$ cat config.mk
export PLATFORM = ihp-sg13g2
export DESIGN_NAME = hevc_dct8_mac_seq
export DESIGN_NICKNAME = d
export VERILOG_FILES = /design/src/rtl/hevc_dct8_mac_seq.sv
export SDC_FILE = /design/constraint.sdc
export NUM_CORES = 1
export LEC_CHECK = 0
export BUFFER_PORTS_ARGS = -buffer_cell sg13g2_buf_4
export CAP_MARGIN = 10
export CORE_MARGIN = 25
export CORE_UTILIZATION = 56
export CTS_BUF_LIST = sg13g2_buf_16
export CTS_CLUSTER_DIAMETER = 120
export DETAILED_ROUTE_END_ITERATION = 16
export GPL_TIMING_DRIVEN = 0
export PLACE_DENSITY = 0.79
export SYNTH_ARGS = -nofsm -noshare
export SYNTH_HDL_FRONTEND = slang
export SYNTH_SLANG_ARGS = --single-unit
$ cat constraint.sdc
create_clock -name clk -period 4.1 [get_ports clk]
set_input_delay 0.205 -clock clk [delete_from_list [all_inputs] [get_ports clk]]
set_output_delay 0.205 -clock clk [all_outputs]
set_load 0.005 [all_outputs]
$ cat src/rtl/hevc_dct8_mac_seq.sv
// Serial 8-point HEVC transform: one coefficient per cycle on a single MAC,
// with rounded, saturated outputs streamed on a valid/ready port.
module hevc_dct8_mac_seq #(
  parameter int IN_W  = 16,
  parameter int OUT_W = 16,
  parameter int SHIFT = 7
) (
  input  logic                  clk,
  input  logic                  rst,
  input  logic                  in_valid,
  output logic                  in_ready,
  input  logic [8*IN_W-1:0]     in_data,
  input  logic                  in_inv,
  output logic [2:0]            rom_row,
  output logic [2:0]            rom_col,
  input  logic [7:0]            rom_coeff,
  output logic                  out_valid,
  input  logic                  out_ready,
  output logic [OUT_W-1:0]      out_data,
  output logic [2:0]            out_idx,
  output logic                  out_last,
  output logic [1:0]            dbg_state
);

  // Handshakes: a transfer happens on a rising edge where valid && ready.
  // Valid-side outputs stay frozen while valid && !ready.

  localparam int PROD_W = IN_W + 8;
  localparam int ACC_W  = IN_W + 11;
  localparam int SUM_W  = ACC_W + 1;

  localparam logic signed [SUM_W-1:0] ROUND_C = SUM_W'(64'sd1 <<< (SHIFT - 1));
  localparam logic signed [SUM_W-1:0] SAT_MAX = SUM_W'((64'sd1 <<< (OUT_W - 1)) - 64'sd1);
  localparam logic signed [SUM_W-1:0] SAT_MIN = SUM_W'(-(64'sd1 <<< (OUT_W - 1)));

  typedef enum logic [1:0] {
    S_IDLE = 2'd0,
    S_MAC  = 2'd1,
    S_OUT  = 2'd2
  } state_t;

  state_t                   r_state;
  state_t                   w_state_nxt;
  logic [8*IN_W-1:0]        r_x;
  logic                     r_inv;
  logic [2:0]               r_n;
  logic [2:0]               r_k;
  logic signed [ACC_W-1:0]  r_acc;
  logic [OUT_W-1:0]         r_out_data;

  logic signed [7:0]        w_coeff;
  logic signed [IN_W-1:0]   w_x;
  logic signed [PROD_W-1:0] w_prod;
  logic signed [ACC_W-1:0]  w_acc_nxt;
  logic signed [SUM_W-1:0]  w_sum;
  logic signed [SUM_W-1:0]  w_shr;
  logic [OUT_W-1:0]         w_sat;

  always_ff @(posedge clk) begin
    if (rst) r_state <= S_IDLE;
    else     r_state <= w_state_nxt;
  end

  always_comb begin
    w_state_nxt = r_state;
    in_ready    = 1'b0;
    out_valid   = 1'b0;
    rom_row     = 3'd0;
    rom_col     = 3'd0;
    unique case (r_state)
      S_IDLE: begin
        in_ready = 1'b1;
        if (in_valid) w_state_nxt = S_MAC;
      end
      S_MAC: begin
        // Inverse walks the transposed matrix: row=k, col=n.
        rom_row = r_inv ? r_k : r_n;
        rom_col = r_inv ? r_n : r_k;
        if (r_k == 3'd7) w_state_nxt = S_OUT;
      end
      S_OUT: begin
        out_valid = 1'b1;
        if (out_ready) w_state_nxt = (r_n == 3'd7) ? S_IDLE : S_MAC;
      end
      default: w_state_nxt = S_IDLE;
    endcase
  end

  assign w_coeff   = rom_coeff;
  assign w_x       = r_x[32'(r_k) * IN_W +: IN_W];
  assign w_prod    = PROD_W'(w_coeff) * PROD_W'(w_x);
  assign w_acc_nxt = r_acc + ACC_W'(w_prod);
  assign w_sum     = SUM_W'(w_acc_nxt) + ROUND_C;
  assign w_shr     = w_sum >>> SHIFT;

  always_comb begin
    w_sat = w_shr[OUT_W-1:0];
    if (w_shr > SAT_MAX)      w_sat = SAT_MAX[OUT_W-1:0];
    else if (w_shr < SAT_MIN) w_sat = SAT_MIN[OUT_W-1:0];
  end

  always_ff @(posedge clk) begin
    if (rst) begin
      r_x        <= '0;
      r_inv      <= 1'b0;
      r_n        <= 3'd0;
      r_k        <= 3'd0;
      r_acc      <= '0;
      r_out_data <= '0;
    end else begin
      unique case (r_state)
        S_IDLE: begin
          if (in_valid) begin
            r_x   <= in_data;
            r_inv <= in_inv;
            r_n   <= 3'd0;
            r_k   <= 3'd0;
            r_acc <= '0;
          end
        end
        S_MAC: begin
          // The final term is folded in combinationally so the result lands
          // in the same edge that leaves MAC; k wraps back to 0 here.
          r_acc <= w_acc_nxt;
          r_k   <= r_k + 3'd1;
          if (r_k == 3'd7) r_out_data <= w_sat;
        end
        S_OUT: begin
          if (out_ready) begin
            r_n   <= r_n + 3'd1;
            r_k   <= 3'd0;
            r_acc <= '0;
          end
        end
        default: ;
      endcase
    end
  end

  assign out_data  = r_out_data;
  assign out_idx   = r_n;
  assign out_last  = out_valid && (r_n == 3'd7);
  assign dbg_state = r_state;

endmodule

==> results of run 1 <==
[synth_stat cells (29+ instances only)]
cell / count
a21o_1: 35
buf_1: 150
nand2b_1: 33
nand3_1: 58
and2_1: 29
xor2_1: 67
nor2_1: 198
a21oi_1: 244
mux2_1: 78
o21ai_1: 161
a22oi_1: 56
a221oi_1: 39
inv_1: 67
nand2_1: 527
nand4_1: 33
dfrbpq_1: 180
buf_2: 34
xnor2_1: 218
[registers in the layout (all words and copies together) (netlist names)]
| name | cells |
|---|---|
| out_idx | 3 |
| r_k | 3 |
| r_acc | 27 |
| dbg_state | 2 |
| r_x | 128 |
| out_data | 16 |
| r_inv | 1 |
[stage by stage]
step	cell area (µm²)	hold slack, ps	utilization
final	41300	86.1	0.748
after CTS	40400	59.6	0.732
after floorplan	32600	277	-
after detailed placement	36000	289	0.651
after global placement	35000	286	0.633
after global routing	41300	55.2	0.748
[power by group]
part	internal (W)	switching (W)	total, W
clock network	0.00174	0.000684	0.00242
logic	0.00308	0.00356	0.00664
registers	0.00258	0.0000591	0.00264
total	0.00740	0.00430	0.0117
[what timing repair did]
item                       CTS  global route
pin swaps                  135           101
setup buffers              181            78
resized for setup          156            52
setup endpoints to repair   37            33
[final timing paths]
check              start            to  slack, ps  cells past startpoint
min reg2reg       r_x[3]        r_x[3]        290                      2
max               r_k[1]  out_data[14]       -940                     37
max reg2reg       r_k[1]  out_data[14]       -940                     37
min          in_data[71]       r_x[71]         90                      3
[worst max-delay path, delay by kind of cell, from the launching register on]
kind / cells / cell delay [ps]
simple gates: 7 / 910
flops: 1 / 230
compound gates: 7 / 1010
mux: 1 / 160
buf+inv: 14 / 1400
xor+xnor: 8 / 1180
[per-layer routing]
metal,GRT usage,vias up,part of all wire
Metal1,-,9611,-
Metal5,0.000675,-,0.0025
Metal3,0.198,1261,0.40
Metal4,0.0201,22,0.11
Metal2,0.358,9130,0.49
[kinds of logic after synthesis]
| group | count (synthesis) | synth area share |
|---|---|---|
| multiplexers | 83 | 0.0513 |
| flip-flops | 180 | 0.282 |
| buffers and inverters | 304 | 0.0933 |
| other | 1 | 0.000232 |
| AO/OA/AOI/OAI | 543 | 0.173 |
| AND/OR/NAND/NOR | 1026 | 0.269 |
| XOR/XNOR | 285 | 0.132 |
[final cells by class]
cell class	instances	area (µm²)	share of cell area
Clock buffer	49	2220	0.0538
Inverter	67	367	0.00887
Clock inverter	12	65.3	0.00158
Sequential cell	180	8820	0.214
Multi-Input combinational cell	1937	19900	0.482
Tie cell	180	1310	0.0316
Timing Repair Buffer	552	6000	0.145
Buffer	231	2610	0.0632
==> flow_metrics.py, run 1 <==
metrics = {
    "worst_setup_path": {
        "critPathKind": "flip-flop to flip-flop",
        "worstPathMaxFanout": 8,
        "cpMostUsedCell": "xnor2_1",
        "start_kind": "flip-flop",
        "cp-end-kind": "flip-flop",
        "crit_slowest_cell": "dfrbpq_2",
        "cp.arrival_ps": 5180,
        "required_ps": 4230,
        "worst_path_largest_cell_delay_ps": 230,
    },
    "cells_and_area": {
        "fill_cells": 2465,
        "syn2layout_area_growth_pct": 31.9,
        "layout_commonest_cell": "nand2_1",
        "nets": 3339,
        "fin_cells": 3208,
        "final_cell_mix": "nand2_1, buf_1, a21oi_1",
        "drive_gt1_frac": 0.154,
        "n_antenna_cell": 0,
    },
    "floorplan": {
        "io_pins": 171,
        "coreArea_mm2": 0.0552,
        "start_util": 0.567,
        "die_h_um": 287,
        "rows": 62,
        "taps": 0,
        "dieArea_mm2": 0.0821,
        "die_w_um": 287,
    },
    "detailed_routing": {
        "detail-route-antenna-nets": 0,
        "routed_via_density": 6.24,
        "vias": 20024,
        "drc": 0,
        "wl_um": 90500,
        "dr_wl_metal4_um": 9920,
        "wl_metal3_um": 36100,
        "drt-pass1-iter-count": 7,
        "drt_iter0_drc": 1802,
        "metal2_length_um": 44200,
        "wl_per_cell_um": 28.2,
    },
    "cts": {
        "ctsRootBufferMaster": "buf_16",
        "cts_tree": "done",
        "clk_pin_slew_ps": 20,
        "clock-sinks": 180,
        "hold_buffers": 0,
        "cts_buffers": 49,
        "cts_htree_levels": 5,
        "clock_path_buffers": 3,
        "clk_latency_ps": 290,
    },
    "synth": {
        "avgSynthCellArea_um2": 12.9,
        "ys_seq_area_frac": 0.282,
        "ys_ff_latch": 180,
        "syn-cell-area_mm2": 0.0313,
        "ys_types": 38,
        "yosysWarnings": 1,
        "netlist_instances": 2422,
        "synth-main-ff-cell": "dfrbpq_1",
        "synth_top_area_cell": "dfrbpq_1",
        "synth_top_area_share": 0.282,
        "synthTopCellsByArea": "dfrbpq_1, nand2_1, xnor2_1",
    },
    "placement": {
        "gp_congestion": 0.585,
        "preCtsSetupSlack_ps": -2650,
        "dp_hpwl_um": 69500,
        "port_buffers": 161,
        "dp.cells": 2900,
    },
    "sta": {
        "maxSlewViolCount": 0,
        "drv_fanout": 1,
        "fmax_mhz": 198,
        "layout_setup_ws_ps": -943,
        "setup_tns_ps": -16980,
        "skew_ps": 8.19,
        "setup_viol": 25,
        "finalHoldViolations": 0,
        "post-route-min-period_ps": 5040,
        "max_slew.worst_pin.slew_ps": 486,
        "rsz0062_at_grt": "yes",
        "period_share": 1.23,
        "max_slew_margin": 0.806,
    },
    "grt": {
        "grt_overflow": 0,
        "grt_max_degree": 17,
        "antenna_found_initial": 0,
        "grt_pass1_wl_um": 133000,
        "grt_pass1_vias": 18525,
        "grtUsageTotal": 0.139,
    },
    "run_status": {
        "violations": "max-fanout violations, negative setup slack",
        "status": "finished, violations left",
    },
    "pwr": {
        "p_per_area_mw_per_mm2": 283,
        "leakagePower_nw": 1190,
        "vdd_drop_max_uv": 6590,
        "power_w": 0.0117,
    },
    "worst_hold_path": {
        "hp-class": "input pin to flip-flop",
    },
    "flow_run": {
        "drv_cap": 0,
    },
}
Power figures use the tool's default switching activity.
==> inputs of run 2 (changes only) <==
--- a/config.mk
+++ b/config.mk
@@ -7,7 +7,7 @@
 export LEC_CHECK = 0
 export BUFFER_PORTS_ARGS = -buffer_cell sg13g2_buf_4
 export CAP_MARGIN = 10
-export CORE_MARGIN = 25
+export CORE_MARGIN = 20
 export CORE_UTILIZATION = 56
 export CTS_BUF_LIST = sg13g2_buf_16
 export CTS_CLUSTER_DIAMETER = 120
==> run 2 against run 1 <==
  * The flow still finishes with violations (max-fanout violations, negative setup slack)
  * Global-route usage increased by 0.97 points
  * Final cell count decreased by 1.0%
  * Via count increased by 0.63%
  * Utilization increased by 0.49 points
==> flow_metrics.py, run 2 (synthesis gave the netlist of run 1 again) <==
metrics = {
    "detailed_routing": {
        "highest_layer": "Metal5",
        "detail-route-antenna-nets": 0,
        "wl_um": 91300,
        "drt-pass1-iter-count": 5,
        "metal2_length_um": 43500,
        "wl_metal3_um": 36700,
        "drc": 0,
        "vias": 20150,
        "dr_wl_metal4_um": 10900,
        "drt_iter0_drc": 1629,
        "routed_via_density": 6.35,
        "wl_per_cell_um": 28.7,
    },
    "sta": {
        "fmax_mhz": 190,
        "max_slew.worst_pin.slew_ps": 448,
        "drv_fanout": 1,
        "layout_setup_ws_ps": -1160,
        "hold_slack_ps": 85.7,
        "max_slew_margin": 0.822,
        "period_share": 1.28,
        "skew_ps": 8.10,
        "setup_viol": 25,
        "finalHoldViolations": 0,
        "maxSlewViolCount": 0,
        "rsz0062_at_grt": "yes",
        "post-route-min-period_ps": 5260,
    },
    "cells_and_area": {
        "final_cell_mix": "nand2_1, buf_1, a21oi_1",
        "syn2layout_area_growth_pct": 30.8,
        "top_register": "r_x",
        "largest_register_ff_count": 128,
        "nets": 3306,
        "n_antenna_cell": 0,
        "drive_gt1_frac": 0.154,
        "final_util": 0.753,
        "layout_commonest_cell": "nand2_1",
        "fin_cells": 3175,
    },
    "floorplan": {
        "rows": 61,
        "io_pins": 171,
        "taps": 0,
        "die_h_um": 277,
        "dieArea_mm2": 0.0765,
        "coreArea_mm2": 0.0545,
        "die_w_um": 277,
        "start_util": 0.575,
    },
    "cts": {
        "clock_path_buffers": 3,
        "clk_latency_ps": 290,
        "clk_pin_slew_ps": 20,
        "cts_htree_levels": 5,
        "ctsRootBufferMaster": "buf_16",
        "cts_buffers": 49,
        "clock-sinks": 180,
        "cts_tree": "done",
    },
    "pwr": {
        "p_per_area_mw_per_mm2": 277,
        "clkPwrFrac": 0.214,
        "combPwrFrac": 0.553,
        "swShare": 0.372,
        "power.internal_w": 0.00713,
        "leakagePower_nw": 1170,
        "p_sw_w": 0.00422,
        "vdd_drop_max_uv": 5270,
        "p_seq_frac": 0.233,
    },
    "worst_setup_path": {
        "start_kind": "flip-flop",
        "cp.arrival_ps": 5370,
        "cpMostUsedCell": "buf_16",
        "critPathKind": "flip-flop to flip-flop",
        "crit_family": "buffers and inverters",
        "worst-path-buf-inv": 19,
        "worstPathMaxFanout": 8,
        "crit_slowest_cell": "nor4_2",
        "worst_path_largest_cell_delay_ps": 250,
        "cp-end-kind": "flip-flop",
        "required_ps": 4210,
    },
    "grt": {
        "grt_overflow": 0,
        "grt_pass1_vias": 18714,
        "grt_max_degree": 17,
        "grtUsageTotal": 0.149,
        "grt_pass1_wl_um": 133000,
        "antenna_found_initial": 0,
    },
    "placement": {
        "preCtsSetupSlack_ps": -2620,
        "dp.cells": 2899,
        "port_buffers": 161,
        "dp_hpwl_um": 69200,
        "gp_congestion": 0.591,
    },
    "run_status": {
        "status": "finished, violations left",
        "violations": "max-fanout violations, negative setup slack",
    },
    "flow_run": {
        "drv_cap": 0,
    },
    "worst_hold_path": {
        "hp-class": "input pin to flip-flop",
    },
}
[run 2: cell types whose count changed in the layout (fill, tap and decap cells not counted), moves of 5 or more]
cell | previous run | this run
buf_1 | 453 | 413
buf_4 | 188 | 194
a21oi_1 | 221 | 226
a21oi_2 | 31 | 26
[run 2: timing repair]
| action | in CTS | in global routing |
|---|---|---|
| hold buffers | 0 | 0 |
| endpoints found under the setup margin | 37 | 33 |
| gates cloned | 0 | 0 |
| setup buffers | 170 | 55 |
| pin swaps | 126 | 80 |
| gates resized for setup | 141 | 60 |
[run 2: metal layers]
layer,vias up,track usage
Metal1,9573,-
Metal2,9206,0.384
Metal5,-,0
Metal3,1358,0.213
Metal4,13,0.0201
[run 2: power groups by stage]
stage / logic (W) / registers [W] / clock network, W
6_report: 0.00628 / 0.00264 / 0.00243
5_1_grt: 0.00674 / 0.00265 / 0.00249
4_1_cts: 0.00555 / 0.00264 / 0.00241
3_5_place_dp: 0.00473 / 0.00265 / 0
3_3_place_gp: 0.00452 / 0.00265 / 0
2_1_floorplan: 0.00354 / 0.00263 / 0
[run 2: through the flow]
| stage | setup TNS, ps | area [µm²] | power [W] |
|---|---|---|---|
| 3_5_place_dp | -64340 | 36000 | 0.00738 |
| 6_report | -20660 | 41000 | 0.0114 |
| 3_3_place_gp | -19230 | 35000 | 0.00717 |
| 4_1_cts | -15040 | 40300 | 0.0106 |
| 2_1_floorplan | 0 | 32600 | 0.00617 |
| 5_1_grt | -27920 | 41000 | 0.0119 |
[run 2: final cells by class]
type                       instances  area (µm²)
tie                              180        1310
multi-input combinational       1937       19900
sequential                       180        8820
fill                            2371       13500
timing repair buffer             515        5720
clock buffer                      49        2220
buffer                           235        2620
clock inverter                    12        65.3
inverter                          67         365
[run 2: final timing paths]
| path | start | end | slack [ps] | depth (start not counted) |
|---|---|---|---|---|
| max | r_k[1] | out_data[10] | -1160 | 42 |
| min reg2reg | r_x[127] | r_x[127] | 290 | 2 |
| max reg2reg | r_k[1] | out_data[10] | -1160 | 42 |
| min | in_data[15] | r_x[15] | 90 | 3 |
[run 2: worst register-to-register path, delay by kind of cell (launching register included)]
| kind | cells | stage delay, ps |
|---|---|---|
| simple gates | 8 | 1100 |
| compound gates | 8 | 890 |
| mux | 1 | 190 |
| flops | 1 | 240 |
| xor+xnor | 6 | 850 |
| buf+inv | 19 | 1830 |
==> inputs of run 3 (changes only) <==
--- a/config.mk
+++ b/config.mk
@@ -14,6 +14,7 @@
 export DETAILED_ROUTE_END_ITERATION = 16
 export GPL_TIMING_DRIVEN = 0
 export PLACE_DENSITY = 0.79
+export SETUP_SLACK_MARGIN = 0.4
 export SYNTH_ARGS = -nofsm -noshare
 export SYNTH_HDL_FRONTEND = slang
 export SYNTH_SLANG_ARGS = --single-unit
==> run 3 against run 2 <==
  * Critical path type unchanged
  * Largest power group unchanged
  * First-iteration DRC count rose by 5.3%
  * The run still ends with max-fanout violations, negative setup slack unresolved
  * Global-route usage rose by 0.11 points
  * Largest cell class unchanged
  * Clock power is essentially flat
==> flow_metrics.py, run 3 (synthesis gave the netlist of run 1 again) <==
metrics = {
    "placement": {
        "dp.cells": 2900,
        "postPlaceCellArea_mm2": 0.0360,
        "gp_congestion": 0.590,
        "port_buffers": 161,
        "dp_hpwl_um": 68700,
    },
    "detailed_routing": {
        "drc": 0,
        "wl_per_cell_um": 28.3,
        "drt-pass1-iter-count": 5,
        "vias": 20338,
        "detail-route-antenna-nets": 0,
        "wl_um": 91500,
        "drt_iter0_drc": 1715,
        "routed_via_density": 6.29,
    },
    "worst_setup_path": {
        "endpoint": "out_data[8]",
        "cpMostUsedCell": "buf_8",
        "r2r_setup_slack_ps": -1090,
        "rr_startpoint": "r_k[0]",
        "crit_slowest_cell": "a221oi_1",
        "critPathKind": "flip-flop to flip-flop",
        "required_ps": 4230,
        "worstPathMaxFanout": 8,
        "worst_path_largest_cell_delay_ps": 210,
        "start_kind": "flip-flop",
        "ff2ff_path_depth": 43,
        "cp-end-kind": "flip-flop",
        "crit_start": "r_k[0]",
        "cp.arrival_ps": 5320,
        "rr_endpoint": "out_data[8]",
    },
    "floorplan": {
        "start_util": 0.575,
        "die_h_um": 277,
        "io_pins": 171,
        "coreArea_mm2": 0.0545,
        "taps": 0,
        "dieArea_mm2": 0.0765,
        "die_w_um": 277,
        "rows": 61,
    },
    "sta": {
        "fmax_mhz": 193,
        "setup_viol": 28,
        "layout_setup_ws_ps": -1090,
        "maxSlewViolCount": 0,
        "skew_ps": 17.1,
        "period_share": 1.27,
        "max_slew_margin": 0.854,
        "rsz0062_at_grt": "yes",
        "finalHoldViolations": 0,
        "setup_tns_ps": -19860,
        "max_slew.worst_pin.slew_ps": 366,
        "post-route-min-period_ps": 5190,
        "drv_fanout": 1,
    },
    "flow_run": {
        "drv_cap": 0,
    },
    "cells_and_area": {
        "fin_cells": 3232,
        "drive_gt1_frac": 0.163,
        "multi_input_area_mm2": 0.0199,
        "fin_area_mm2": 0.0417,
        "final_cell_mix": "nand2_1, buf_1, a21oi_1",
        "n_antenna_cell": 0,
        "largest_register_ff_count": 128,
        "nets": 3363,
        "layout_commonest_cell": "nand2_1",
        "ff_latch_area_mm2": 0.00882,
        "syn2layout_area_growth_pct": 33.2,
        "fill_cells": 2315,
        "top_register": "r_x",
    },
    "grt": {
        "grtUsageTotal": 0.150,
        "antenna_found_initial": 0,
        "grt_pass1_wl_um": 134000,
        "grt_pass1_vias": 18936,
        "grt_overflow": 0,
        "grt_max_degree": 17,
    },
    "run_status": {
        "status": "finished, violations left",
        "violations": "max-fanout violations, negative setup slack",
    },
    "pwr": {
        "leakagePower_nw": 1140,
        "p_per_area_mw_per_mm2": 292,
        "vdd_drop_max_uv": 6730,
    },
    "worst_hold_path": {
        "hp-class": "input pin to flip-flop",
    },
    "cts": {
        "clock_path_buffers": 3,
        "clk_latency_ps": 300,
        "clock-sinks": 180,
        "cts_htree_levels": 5,
        "hold_buffers": 0,
        "cts_buffers": 49,
        "ctsRootBufferMaster": "buf_16",
        "cts_tree": "done",
        "clk_pin_slew_ps": 20,
    },
}
[run 3: cell types whose count changed in the layout (fill, tap and decap cells not counted), sizes merged]
| cell | previous run | this run |
|---|---|---|
| buf | 799 | 856 |
[run 3: worst min-delay path by stage]
stage	slack, ps	start	to	cells after the start
CTS	50	in_data[75]	r_x[75]	3
global placement	290	r_x[33]	r_x[33]	2
finish	80	in_data[94]	r_x[94]	3
global route	40	in_data[109]	r_x[109]	3
floorplan	280	r_x[0]	r_x[0]	2
detailed placement	290	r_x[112]	r_x[112]	2
[run 3: metal layers]
metal / up-vias / GRT usage / wire length [µm]
Metal1: 9688 / - / -
Metal2: 9312 / 0.386 / 43900
Metal3: 1311 / 0.215 / 36600
Metal4: 27 / 0.0203 / 10700
Metal5: - / 0 / 226
[run 3: stage by stage]
step	utilization	power (W)	hold WS, ps	setup WS, ps
4_1_cts	0.753	0.0114	54.3	-888
3_5_place_dp	0.662	0.00746	290	-2600
5_1_grt	0.766	0.0128	44.0	-1400
2_1_floorplan	-	0.00622	277	128
6_report	0.766	0.0122	83.0	-1090
3_3_place_gp	0.643	0.00723	285	-1130
[run 3: critical path, delay by kind of cell, from the launching register on]
kind / cells / cell delay (ps)
xor+xnor: 1 / 170
simple gates: 7 / 750
mux: 2 / 360
flops: 1 / 180
buf+inv: 21 / 1830
compound gates: 12 / 1690
[run 3: final cells by class]
class,count,area share
Clock inverter,12,0.00157
Clock buffer,49,0.0533
Sequential cell,180,0.211
Inverter,67,0.00874
Tie cell,180,0.0313
Timing Repair Buffer,570,0.151
Multi-Input combinational cell,1937,0.477
Buffer,237,0.0656
[run 3: what timing repair did]
| action | in CTS | in global routing |
|---|---|---|
| pin swaps | 158 | 58 |
| resized for setup | 173 | 58 |
| setup buffers | 222 | 48 |
| setup endpoints to repair | 38 | 36 |
[run 3: power breakdown]
part	internal, W	switching (W)
clock	0.00174	0.000702
sequential	0.00258	0.0000625
combinational	0.00344	0.00367
